### src/rtl/stopwatch_lap_ctrl.sv
// Stopwatch controller: button synchronisers and edge detectors, a run/pause/lap/done
// FSM, an up/down time counter with wrap and expiry, and a lap hold register.
module stopwatch_lap_ctrl #(
  parameter int CNT_W       = 16,
  parameter int MAX_COUNT   = 59999,
  parameter int SYNC_STAGES = 2      // must be at least 2
) (
  input  logic             clk,
  input  logic             reset,
  input  logic             tick,
  input  logic             start_stop,
  input  logic             lap,
  input  logic             clr_btn,
  input  logic             mode_down,
  input  logic [CNT_W-1:0] load_val,
  output logic [CNT_W-1:0] count,
  output logic [CNT_W-1:0] display,
  output logic             running,
  output logic             expired,
  output logic [2:0]       state_o
);

  typedef enum logic [2:0] {
    ST_IDLE  = 3'd0,
    ST_RUN   = 3'd1,
    ST_PAUSE = 3'd2,
    ST_LAP   = 3'd3,
    ST_DONE  = 3'd4
  } state_t;

  localparam logic [CNT_W-1:0] MAX_VAL = CNT_W'(MAX_COUNT);
  localparam logic [CNT_W-1:0] ONE     = CNT_W'(1);

  state_t           state_q, state_d;
  logic [CNT_W-1:0] count_q, count_d;
  logic [CNT_W-1:0] lap_q, lap_d;
  logic             mode_q, mode_d;

  // Button conditioning: bit 0 = start/stop, bit 1 = lap, bit 2 = clear
  logic [2:0] btn_raw;
  logic [2:0] btn_pulse;
  logic       ss_p, lap_p, clr_p;

  assign btn_raw = {clr_btn, lap, start_stop};

  genvar gi;
  generate
    for (gi = 0; gi < 3; gi++) begin : g_btn
      logic [SYNC_STAGES-1:0] sync_q;
      logic                   prev_q;

      // Synchroniser chain plus one flop of history for rising-edge detection
      always_ff @(posedge clk or posedge reset) begin
        if (reset) begin
          sync_q <= '0;
          prev_q <= 1'b0;
        end else begin
          sync_q <= {sync_q[SYNC_STAGES-2:0], btn_raw[gi]};
          prev_q <= sync_q[SYNC_STAGES-1];
        end
      end

      assign btn_pulse[gi] = sync_q[SYNC_STAGES-1] & ~prev_q;
    end
  endgenerate

  assign ss_p  = btn_pulse[0];
  assign lap_p = btn_pulse[1];
  assign clr_p = btn_pulse[2];

  // Countdown start value, clamped so the counter never leaves 0..MAX_COUNT
  logic [CNT_W-1:0] load_clamped;
  assign load_clamped = (load_val > MAX_VAL) ? MAX_VAL : load_val;

  // Counter value a running stopwatch would reach this cycle, plus down-mode expiry
  logic [CNT_W-1:0] cnt_run;
  logic             expire_hit;

  always_comb begin
    cnt_run    = count_q;
    expire_hit = 1'b0;
    if (tick) begin
      if (mode_q) begin
        // Reaching zero (or already there) ends the countdown
        if (count_q <= ONE) begin
          cnt_run    = '0;
          expire_hit = 1'b1;
        end else begin
          cnt_run = count_q - ONE;
        end
      end else begin
        cnt_run = (count_q == MAX_VAL) ? '0 : count_q + ONE;
      end
    end
  end

  // Next-state, counter, lap-hold and mode-latch logic; clear beats start/stop beats lap
  always_comb begin
    state_d = state_q;
    count_d = count_q;
    lap_d   = lap_q;
    mode_d  = mode_q;

    case (state_q)
      ST_IDLE: begin
        count_d = mode_down ? load_clamped : '0;
        if (clr_p) begin
          state_d = ST_IDLE;
        end else if (ss_p) begin
          mode_d  = mode_down;
          state_d = (mode_down && (load_clamped == '0)) ? ST_DONE : ST_RUN;
        end
      end

      ST_RUN, ST_LAP: begin
        count_d = cnt_run;
        if (clr_p) begin
          state_d = ST_IDLE;
        end else if (expire_hit) begin
          state_d = ST_DONE;
        end else if (ss_p) begin
          state_d = ST_PAUSE;
        end else if (lap_p) begin
          if (state_q == ST_RUN) begin
            state_d = ST_LAP;
            lap_d   = cnt_run;   // snapshot includes this cycle's tick
          end else begin
            state_d = ST_RUN;
          end
        end
      end

      ST_PAUSE: begin
        if (clr_p) begin
          state_d = ST_IDLE;
        end else if (ss_p) begin
          state_d = ST_RUN;
        end
      end

      ST_DONE: begin
        count_d = '0;
        if (clr_p || ss_p) begin
          state_d = ST_IDLE;
        end
      end

      default: begin
        state_d = ST_IDLE;
      end
    endcase
  end

  // State and datapath registers
  always_ff @(posedge clk or posedge reset) begin
    if (reset) begin
      state_q <= ST_IDLE;
      count_q <= '0;
      lap_q   <= '0;
      mode_q  <= 1'b0;
    end else begin
      state_q <= state_d;
      count_q <= count_d;
      lap_q   <= lap_d;
      mode_q  <= mode_d;
    end
  end

  assign count   = count_q;
  assign display = (state_q == ST_LAP) ? lap_q : count_q;
  assign running = (state_q == ST_RUN) || (state_q == ST_LAP);
  assign expired = (state_q == ST_DONE);
  assign state_o = state_q;

endmodule

### config.mk
export PLATFORM = ihp-sg13g2
export DESIGN_NAME = stopwatch_lap_ctrl
export DESIGN_NICKNAME = d
export VERILOG_FILES = /design/src/rtl/stopwatch_lap_ctrl.sv
export SDC_FILE = /design/constraint.sdc
export NUM_CORES = 1
export LEC_CHECK = 0
export BUFFER_PORTS_ARGS = -buffer_cell sg13g2_buf_1
export CORE_UTILIZATION = 30
export DETAILED_ROUTE_END_ITERATION = 8
export PLACE_DENSITY_LB_ADDON = 0.1
export SLEW_MARGIN = 30
export SYNTH_ARGS = -nofsm -noshare
export SYNTH_HDL_FRONTEND = slang
export SYNTH_SLANG_ARGS = --single-unit
### constraint.sdc
create_clock -name clk -period 1.3 [get_ports clk]
set_input_delay 0.13 -clock clk [delete_from_list [all_inputs] [get_ports clk]]
set_output_delay 0.13 -clock clk [all_outputs]
set_load 0.01 [all_outputs]
==> results.cfg, run 1 <==
[synth]
synth-seq-area-share_pct = 37.4
synth_compound_gate_area_share_pct = 19.0
synthTopCellsByArea = sg13g2_dfrbpq_1, sg13g2_o21ai_1, sg13g2_mux2_1
yosys.area_share.simple_pct = 26.9
register_bit_count_reported_by_yosys = 45
synth_nets = 432
post_synth_num_cell_types = 31
synthTopCellsByCount = sg13g2_o21ai_1, sg13g2_dfrbpq_1, sg13g2_nand2_1, sg13g2_buf_1
cell_accounting_for_the_most_synthesized_area = sg13g2_dfrbpq_1
main_combinational_cell_family_by_area_after_synthesis = simple AND/OR/NAND/NOR gates
synth_mux_area_share_pct = 7.08
yosys_warning_count = 1
post_synth_instance_area_um2 = 5890
synthMostInstantiatedCell = sg13g2_o21ai_1
post_synth_inst_count = 409
ys.flop_type = sg13g2_dfrbpq_1
synth.avg_cell_area_um2 = 14.4
synthXorXnorAreaFrac_pct = 0.739
synth_largest_type_area_fraction_pct = 37.4

[worst_hold_path]
timing.hold.worst.class = input port to flop

[route]
routed-wl-metal4_um = 781
drtIter0Drc = 254
post_drt_wl_per_cell_um = 28.5
metal3_length_mm = 8.38
drtPass1Iterations = 4
remaining_drc_errors = 0
drt-vias-per-instance = 6.15
detail_route.wirelength.metal2_mm = 8.37
drt_wl_total_mm = 17.5
route.vias.total = 3789
ant_nets = 0

[timing]
finalSetupViolations = 25
rsz0062_at_grt = true
final.setup.worst_slack_ns = -0.0786
fmaxAchievable_mhz = 725
final_period_minus_worst_setup_slack_ns = 1.38
worst_hold_margin_ns = 0.0296
finalCritPeriodShare_pct = 106
final-hold-violation-count = 0
clock_skew_ns = 0.00399
final-max-slew-violation-count = 0
worst_slew_pin_slew_ns = 0.236
fanout_violations = 0
slew_headroom_pct = 90.6

[grt]
grt_pass1_wl_mm = 26.5
number_of_antenna_violations_at_the_first_check_in_global_routing = 0
global_route.overflow_total = 0
grt_start_max_net_pins = 9
track_usage_pct = 7.78
vias_in_the_first_global_route = 3874

[worst_setup_path]
timing.critical_path.buf_inv = 3
crit_path_max_incr_delay_ns = 0.20
critical_path_startpoint_category = flop
critical-path-top-cell-by-count = sg13g2_buf_1
worstPathRequired_ns = 1.36
worst-setup-path-type = flop to flop
critPathTopFamily = simple AND/OR/NAND/NOR gates
timing.critical_path.arrival_ns = 1.44
crit_path_max_fanout = 3
worstSetupEndpointType = flop
timing.critical_path.cells = buf_1, nand4_1, buf_1, nor3_2, buf_1, a221oi_1, o21ai_1, a21oi_1, nand2b_1
critical-path-slowest-cell = sg13g2_dfrbpq_2

[power_and_ir_drop]
share_of_total_power_in_sequential_cells_pct = 44.5
p_int_mw = 4.00
power.leakage_nw = 722
ir_drop_v = 0.00658
power.density_nw_per_um2 = 752
power.share.clock_pct = 16.0
power_switching_mw = 1.92
report.power.total_mw = 5.92
power.switching_fraction_pct = 32.4
share_comb_of_total_power_pct = 39.5

[clock_network]
cts_buffers = 9
clock_pin_slew_worst_setup_and_hold_paths_ns = 0.03
tritoncts_num_sinks = 45
htree_levels = 3
cts_tree = built
cts_buffer_depth = 2
insertion_delay_ns = 0.18
clock-root-buffer = sg13g2_buf_8
postCtsHoldBufs = 0

[place]
place.detailed.instances = 583
placed_wire_length_estimate_after_detailed_placement_mm = 14.3
placement.setup.worst_slack_ns = -0.146
port_buffers = 59
place.gp.congestion = 0.525

[status]
result_of_the_run = complete, but fails checks
failed_checks = setup timing

[floorplan]
die-area_um2 = 30700
tapcell.inserted = 0
die_x_um = 175
design.core.area_um2 = 19000
initial_utilization_pct = 31.0
placementRows = 36
dieHeight_um = 175
number_of_top_level_design_ports = 60

[layout]
fin_nets = 634
final-instance-count-excl-fill = 616
drive_gt1_share_pct = 15.4
synth_to_layout_area_growth_pct = 33.6
fillerInstances = 1266
n_antenna_cell = 0

[run]
count_of_max_cap_constraint_violations = 0
[cells in the final DEF, fill, tap and decap left out, types with 3 or more instances in the layout]
master,instances
sg13g2_a21o_1,9
sg13g2_a21oi_1,14
sg13g2_a21oi_2,5
sg13g2_a221oi_1,13
sg13g2_a22oi_1,17
sg13g2_and2_1,6
sg13g2_and3_1,5
sg13g2_and4_1,5
sg13g2_buf_1,189
sg13g2_buf_2,30
sg13g2_buf_4,8
sg13g2_buf_8,17
sg13g2_dfrbpq_1,36
sg13g2_dfrbpq_2,9
sg13g2_inv_1,24
sg13g2_mux2_1,23
sg13g2_nand2_1,32
sg13g2_nand2_2,5
sg13g2_nand2b_1,13
sg13g2_nand3_1,16
sg13g2_nand3b_1,3
sg13g2_nand4_1,11
sg13g2_nor2_1,21
sg13g2_nor2b_1,6
sg13g2_nor3_1,9
sg13g2_nor3_2,7
sg13g2_nor4_1,6
sg13g2_nor4_2,9
sg13g2_o21ai_1,50
sg13g2_or2_1,6
sg13g2_xnor2_1,3
[stage by stage]
stage          instance area (um^2)  utilization [%]  TNS (ns)
6_report                       7880             41.4    -0.925
5_1_grt                        7880             41.4     -3.62
4_1_cts                        7750             40.8    -0.427
3_5_place_dp                   7230             38.1     -1.69
3_3_place_gp                   7230             38.1     -1.32
2_1_floorplan                  5940                -   -0.0150
[what timing repair did]
item	in CTS	in global routing
gates cloned	0	0
pin swaps	30	16
endpoints found under the hold margin	0	0
resized for setup	26	23
setup buffers	17	4
setup endpoints to repair	42	41
[worst register-to-register path: cells and delay by family (launching register included)]
kind / cells / stage delay (ns)
DFF: 1 / 0.20
buffers and inverters: 3 / 0.30
AOI/OAI and AO/OA: 3 / 0.36
and+or+nand+nor: 3 / 0.40
[cell families (layout without fill, tap and decap cells)]
| group | after synthesis | in the layout |
|---|---|---|
| and+or+nand+nor | 167 | 167 |
| DFF | 45 | 45 |
| muxes | 23 | 23 |
| xor gates and xnor gates | 3 | 3 |
| buffers and inverters | 63 | 270 |
| AOI/OAI and AO/OA | 108 | 108 |
[path summary, 6_finish.rpt]
| path | end | slack (ns) | depth (start not counted) | startpoint |
|---|---|---|---|---|
| min in group asynchronous | lap_q[12]$_DFFE_PP0P_ | 0.28 | 3 | reset |
| setup / recovery | count[15]$_DFFE_PP0P_ | -0.08 | 9 | count[13]$_DFFE_PP0P_ |
| hold reg to reg | g_btn[0].sync_q[1]$_DFF_PP0_ | 0.20 | 0 | g_btn[0].sync_q[0]$_DFF_PP0_ |
| hold / removal | g_btn[1].sync_q[0]$_DFF_PP0_ | 0.03 | 1 | lap |
| setup reg to reg | count[15]$_DFFE_PP0P_ | -0.08 | 9 | count[13]$_DFFE_PP0P_ |
| max in group asynchronous | count[1]$_DFFE_PP0P_ | 0.70 | 4 | reset |
[power groups by stage]
stage / Clock [mW] / Sequential, mW / Combinational [mW]
after detailed placement: 0 / 2.64 / 2.18
after floorplan: 0 / 2.58 / 1.37
after CTS: 0.979 / 2.63 / 2.30
final: 0.945 / 2.64 / 2.34
after global placement: 0 / 2.64 / 2.18
after global routing: 1.04 / 2.67 / 2.59
[sequential cells by signal (all words and copies together) (netlist names)]
register      cells
count            16
g_btn.prev_q      3
lap_q            16
g_btn.sync_q      6
mode_q            1
state_o           3
[layer usage]
layer	up-vias	global-route usage (%)	share of wire, %
Metal1	1920	-	-
Metal2	1742	18.3	48
Metal3	127	13.2	48
Metal4	0	0.192	4.5
Metal5	-	0	0
[final cells by class]
| class | count | area [um^2] | share of cell area [%] |
|---|---|---|---|
| Multi-Input combinational cell | 301 | 3310 | 42.0 |
| Sequential cell | 45 | 2220 | 28.2 |
| Timing Repair Buffer | 232 | 1970 | 24.9 |
| Clock buffer | 13 | 241 | 3.06 |
| Inverter | 22 | 122 | 1.54 |
| Clock inverter | 3 | 16.3 | 0.207 |
Power figures use the tool's default switching activity.
==> run 2, diff against run 1 <==
Settings changed: ABC_AREA set to 1, CORE_UTILIZATION 30 to 40.
==> results.cfg, run 2 <==
[status]
result_of_the_run = complete, but fails checks
failed_checks = setup timing

[timing]
slew_headroom_pct = 87.0
rsz0062_at_grt = true
fmaxAchievable_mhz = 683
finalSetupViolations = 32
clock_skew_ns = 0.00834
finalCritPeriodShare_pct = 113
final_period_minus_worst_setup_slack_ns = 1.46
final-max-slew-violation-count = 0
fanout_violations = 0
final.setup.worst_slack_ns = -0.165
worst_slew_pin_slew_ns = 0.325
final-hold-violation-count = 0
worst_hold_margin_ns = 0.112

[layout]
drive_gt1_share_pct = 21.7
final-instance-count-excl-fill = 594
layout.cell_area.non_filler_um2 = 7310
fin_nets = 612
final_util_pct = 58.6
mostFrequentLayoutCell = sg13g2_buf_1
synth_to_layout_area_growth_pct = 39.5
layout_common_cells = sg13g2_buf_1, sg13g2_nand2_1, sg13g2_inv_1
n_antenna_cell = 0

[worst_setup_path]
rr_endpoint = count[11]$_DFFE_PP0P_
worst_r2r_startpoint = count[1]$_DFFE_PP0P_
worstPathRequired_ns = 1.39
worst-r2r-cell-count = 15
worstSetupEndpointType = flop
crit_path_max_fanout = 3
timing.critical_path.arrival_ns = 1.56
worst-setup-path-type = flop to flop
internal_reg_to_reg_setup_slack_ns = -0.16
critical_path_startpoint_category = flop

[synth]
synth_largest_type_area_fraction_pct = 42.0
synth-seq-area-share_pct = 42.0
yosys_warning_count = 1
synth.avg_cell_area_um2 = 12.9
register_bit_count_reported_by_yosys = 45
cell_accounting_for_the_most_synthesized_area = sg13g2_dfrbpq_1
synthTopCellsByArea = sg13g2_dfrbpq_1, sg13g2_nand2_1, sg13g2_a21oi_1
post_synth_num_cell_types = 26
synth_nets = 429
post_synth_inst_count = 406
synthTopCellsByCount = sg13g2_nand2_1, sg13g2_nor2_1, sg13g2_a21oi_1, sg13g2_dfrbpq_1, sg13g2_inv_1
synthMostInstantiatedCell = sg13g2_nand2_1
post_synth_instance_area_um2 = 5240
ys.flop_type = sg13g2_dfrbpq_1

[worst_hold_path]
hold_end = count[7]$_DFFE_PP0P_
hold-path-cell-count = 3
worstHoldStart = load_val[7]
timing.hold.worst.class = input port to flop

[floorplan]
tapcell.inserted = 0
placementRows = 29
die_x_um = 149
dieHeight_um = 149
number_of_top_level_design_ports = 60
design.core.area_um2 = 12500
die-area_um2 = 22300
initial_utilization_pct = 42.0

[route]
post_drt_wl_per_cell_um = 23.7
drt_wl_total_mm = 14.1
ant_nets = 0
drt-vias-per-instance = 5.75
route.vias.total = 3417
drtIter0Drc = 179
drtPass1Iterations = 4
remaining_drc_errors = 0

[place]
place.detailed.instances = 558
port_buffers = 59
placed_wire_length_estimate_after_detailed_placement_mm = 11.0
placement.setup.worst_slack_ns = -0.197
place.gp.congestion = 0.526
placed_cell_area_um2 = 6490

[clock_network]
tritoncts_num_sinks = 45
clock_pin_slew_worst_setup_and_hold_paths_ns = 0.05
htree_levels = 3
clock-root-buffer = sg13g2_buf_4
cts_buffers = 9
cts_tree = built
cts_buffer_depth = 2
insertion_delay_ns = 0.24

[power_and_ir_drop]
ir_drop_v = 0.0101
power.leakage_nw = 359
power.density_nw_per_um2 = 962

[grt]
track_usage_pct = 8.55
grt_pass1_wl_mm = 21.5
global_route.overflow_total = 0
grt_start_max_net_pins = 9
number_of_antenna_violations_at_the_first_check_in_global_routing = 0
vias_in_the_first_global_route = 3452

[run]
count_of_max_cap_constraint_violations = 0
[run 2: changes by cell type after synthesis, moves of 7 or more]
cell / before / now
sg13g2_nor2_1: 23 / 54
sg13g2_a21oi_1: 18 / 47
sg13g2_inv_1: 22 / 44
sg13g2_nand2_1: 37 / 59
sg13g2_mux2_1: 23 / 2
sg13g2_nand3_1: 16 / 36
sg13g2_buf_1: 25 / 9
sg13g2_o21ai_1: 50 / 34
sg13g2_a221oi_1: 13 / 0
sg13g2_a21o_1: 9 / 0
sg13g2_nor4_1: 11 / 4
[run 2: logic make-up (layout without fill, tap and decap cells)]
logic type             count (synthesis)  after routing  synth area share [%]
XOR/XNOR                               3              3                 0.831
AO/OA/AOI/OAI                        100            100                  18.0
buffers and inverters                 61            249                  7.13
flip-flops                            45             45                  42.0
multiplexers                           2              2                 0.692
AND/OR/NAND/NOR                      195            195                  31.3
[run 2: worst max-delay path, cell delays in order, from the launching register on]
cell	delay, ns
sg13g2_dfrbpq_2	0.19
sg13g2_buf_2	0.08
sg13g2_nor2_2	0.06
sg13g2_nand3_1	0.11
sg13g2_nor2_2	0.09
sg13g2_nand2_2	0.07
sg13g2_nor2_2	0.07
sg13g2_nand2_2	0.06
sg13g2_inv_2	0.05
sg13g2_nand2_2	0.05
sg13g2_nor2_2	0.08
sg13g2_buf_1	0.08
sg13g2_o21ai_1	0.05
sg13g2_nand3_1	0.05
sg13g2_o21ai_1	0.09
sg13g2_o21ai_1	0.12
[run 2: final cells by class]
class,count,area [um^2]
fill,736,5160
multi-input combinational,300,2850
sequential,45,2220
timing repair buffer,184,1770
inverter,49,303
clock buffer,13,160
clock inverter,3,16.3
[run 2: power breakdown]
part | switching (mW) | internal (mW) | total, mW
logic | 2.02 | 1.53 | 3.55
clock network | 0.351 | 0.297 | 0.648
registers | 0.219 | 2.62 | 2.84
total | 2.59 | 4.45 | 7.04
[run 2: worst max-delay path by stage]
stage               cells after the start  slack [ns]               endpoint                 start
finish                                 15       -0.16  count[11]$_DFFE_PP0P_  count[1]$_DFFE_PP0P_
global placement                       12       -0.13  count[14]$_DFFE_PP0P_  count[0]$_DFFE_PP0P_
CTS                                    13       -0.19  lap_q[14]$_DFFE_PP0P_  count[0]$_DFFE_PP0P_
detailed placement                     12       -0.20  lap_q[14]$_DFFE_PP0P_  count[0]$_DFFE_PP0P_
floorplan                              12       -0.18  count[14]$_DFFE_PP0P_  count[0]$_DFFE_PP0P_
global route                           13       -0.30  lap_q[14]$_DFFE_PP0P_  count[0]$_DFFE_PP0P_
[run 2: timing repair]
item	CTS	global route
gates resized for setup	27	63
setup endpoints to repair	45	47
hold endpoints to repair	3	0
setup buffers	9	10
pin swaps	14	12
hold buffers	3	0
[run 2: through the flow]
stage	power, mW	TNS (ns)
3_5_place_dp	5.90	-3.00
5_1_grt	7.53	-6.61
3_3_place_gp	5.86	-2.22
2_1_floorplan	4.56	-1.24
4_1_cts	6.68	-2.87
6_report	7.04	-2.57
[run 2: metal layers]
metal	wire length, um	track usage (%)	vias up
Metal1	-	-	1787
Metal2	6760	19.5	1538
Metal3	6780	15.0	92
Metal4	554	0.144	0
Metal5	0	0	-
==> run 3, diff against run 2 <==
Settings changed: BUFFER_PORTS_ARGS -buffer_cell sg13g2_buf_1 to not set, DONT_BUFFER_PORTS set to 1.
==> results.cfg, run 3 (synthesized netlist as in run 2, its figures left out) <==
[status]
result_of_the_run = complete, but fails checks
failed_checks = setup timing

[worst_setup_path]
worstSetupPathDepth = 12
worstPathRequired_ns = 1.43
rr_endpoint = lap_q[14]$_DFFE_PP0P_
worst-setup-path-type = flop to flop
worstSetupEndpointType = flop
critical-path-slowest-cell = sg13g2_dfrbpq_2
timing.critical_path.arrival_ns = 1.65
critical_path_startpoint_category = flop
critPathTopFamily = simple AND/OR/NAND/NOR gates
worst-r2r-cell-count = 12
timing.critical_path.buf_inv = 0
crit_path_max_fanout = 3
internal_reg_to_reg_setup_slack_ns = -0.22
crit_path_max_incr_delay_ns = 0.21
timing.critical_path.cells = nand2_2, nor3_2, nand4_1, nor3_2, nand3_1, nor3_2, nand2_1, nand2_1, nand3_1, nand2_2, nand3_1, nand2_1
worst_r2r_startpoint = count[0]$_DFFE_PP0P_

[route]
routed-wl-metal4_um = 468
ant_nets = 0
highest-signal-layer = Metal5
post_drt_wl_per_cell_um = 25.0
drt-vias-per-instance = 5.88
drt_wl_total_mm = 13.4
remaining_drc_errors = 0
detail_route.wirelength.metal2_mm = 6.26
route.vias.total = 3151
metal3_length_mm = 6.62
drtIter0Drc = 204
drtPass1Iterations = 4

[place]
place.detailed.instances = 499
place.gp.congestion = 0.528
placed_wire_length_estimate_after_detailed_placement_mm = 10.7
placed_cell_area_um2 = 6020
port_buffers = 0
placement.setup.worst_slack_ns = -0.187

[worst_hold_path]
hold_end = count[15]$_DFFE_PP0P_
worstHoldStart = load_val[15]
timing.hold.worst.class = input port to flop
hold-path-cell-count = 2

[clock_network]
tritoncts_num_sinks = 45
htree_levels = 3
cts_tree = built
clock-root-buffer = sg13g2_buf_4
cts_buffers = 9
insertion_delay_ns = 0.24
cts_buffer_depth = 2
clock_pin_slew_worst_setup_and_hold_paths_ns = 0.05

[grt]
vias_in_the_first_global_route = 3122
track_usage_pct = 8.39
global_route.overflow_total = 0
number_of_antenna_violations_at_the_first_check_in_global_routing = 0
grt_start_max_net_pins = 20
grt_pass1_wl_mm = 20.7

[timing]
slew_headroom_pct = 85.7
final_period_minus_worst_setup_slack_ns = 1.52
final-hold-violation-count = 0
rsz0062_at_grt = true
tns_ns = -3.87
finalCritPeriodShare_pct = 117
final.setup.worst_slack_ns = -0.218
final-max-slew-violation-count = 0
worst_slew_pin_slew_ns = 0.359
worst_hold_margin_ns = 0.0314
clock_skew_ns = 0.0121
finalSetupViolations = 34
fanout_violations = 0
fmaxAchievable_mhz = 659

[power_and_ir_drop]
ir_drop_v = 0.0117
report.power.total_mw = 6.51
power.leakage_nw = 390
power.density_nw_per_um2 = 980

[layout]
register_area_um2 = 2220
mostFrequentLayoutCell = sg13g2_buf_1
fillerInstances = 767
layout_common_cells = sg13g2_buf_1, sg13g2_nand2_1, sg13g2_nor2_1
multi_input_gate_area_um2 = 2800
layout.cell_area.non_filler_um2 = 6640
synth_to_layout_area_growth_pct = 26.7
final_util_pct = 53.3
fin_nets = 554
drive_gt1_share_pct = 17.5
final-instance-count-excl-fill = 536
n_antenna_cell = 0

[floorplan]
placementRows = 29
die_x_um = 149
design.core.area_um2 = 12500
tapcell.inserted = 0
die-area_um2 = 22300
dieHeight_um = 149
initial_utilization_pct = 42.0
number_of_top_level_design_ports = 60

[run]
count_of_max_cap_constraint_violations = 0
run 3: cell types whose count changed in the layout (fill, tap and decap cells not counted), sizes merged:
cell,previous run,this run
buf,194,134
dlygate4sd3,3,5
run 3: how the worst max path moves through the flow:
stage	to	startpoint	slack, ns
6_report	lap_q[14]$_DFFE_PP0P_	count[0]$_DFFE_PP0P_	-0.22
5_1_grt	lap_q[14]$_DFFE_PP0P_	count[0]$_DFFE_PP0P_	-0.31
4_1_cts	lap_q[14]$_DFFE_PP0P_	count[0]$_DFFE_PP0P_	-0.16
3_5_place_dp	lap_q[14]$_DFFE_PP0P_	count[0]$_DFFE_PP0P_	-0.19
3_3_place_gp	count[14]$_DFFE_PP0P_	count[0]$_DFFE_PP0P_	-0.15
2_1_floorplan	count[14]$_DFFE_PP0P_	count[0]$_DFFE_PP0P_	-0.18
run 3: repair_timing:
action                                  CTS  global route
cloned                                    0             0
endpoints found under the setup margin   42            47
endpoints found under the hold margin     4             1
pin swaps                                13            23
setup buffers                            15             5
resized for setup                        24            24
hold buffers                              4             1
run 3: worst reg2reg max path, stage delays in order, from the launching register on:
cell and delay, ns:
sg13g2_dfrbpq_2 0.21, sg13g2_nand2_2 0.07, sg13g2_nor3_2 0.09, sg13g2_nand4_1 0.16
sg13g2_nor3_2 0.14, sg13g2_nand3_1 0.18, sg13g2_nor3_2 0.17, sg13g2_nand2_1 0.09
sg13g2_nand2_1 0.04, sg13g2_nand3_1 0.08, sg13g2_nand2_2 0.05, sg13g2_nand3_1 0.08
sg13g2_nand2_1 0.04
run 3: area by class of cell:
| type | instances | area share, % |
|---|---|---|
| clock buffer | 13 | 2.40 |
| timing repair buffer | 126 | 17.4 |
| multi-input combinational | 300 | 42.2 |
| inverter | 49 | 4.42 |
| clock inverter | 3 | 0.246 |
| sequential | 45 | 33.3 |
run 3: per-layer routing:
layer,vias to the layer above,track usage (%)
Metal3,70,14.6
Metal5,-,0
Metal2,1409,18.9
Metal4,3,0.454
Metal1,1669,-
run 3: where the power goes:
| group | total, mW | switching, mW | internal (mW) |
|---|---|---|---|
| logic | 3.05 | 1.86 | 1.19 |
| clock network | 0.643 | 0.347 | 0.296 |
| registers | 2.82 | 0.202 | 2.62 |
| total | 6.51 | 2.41 | 4.10 |
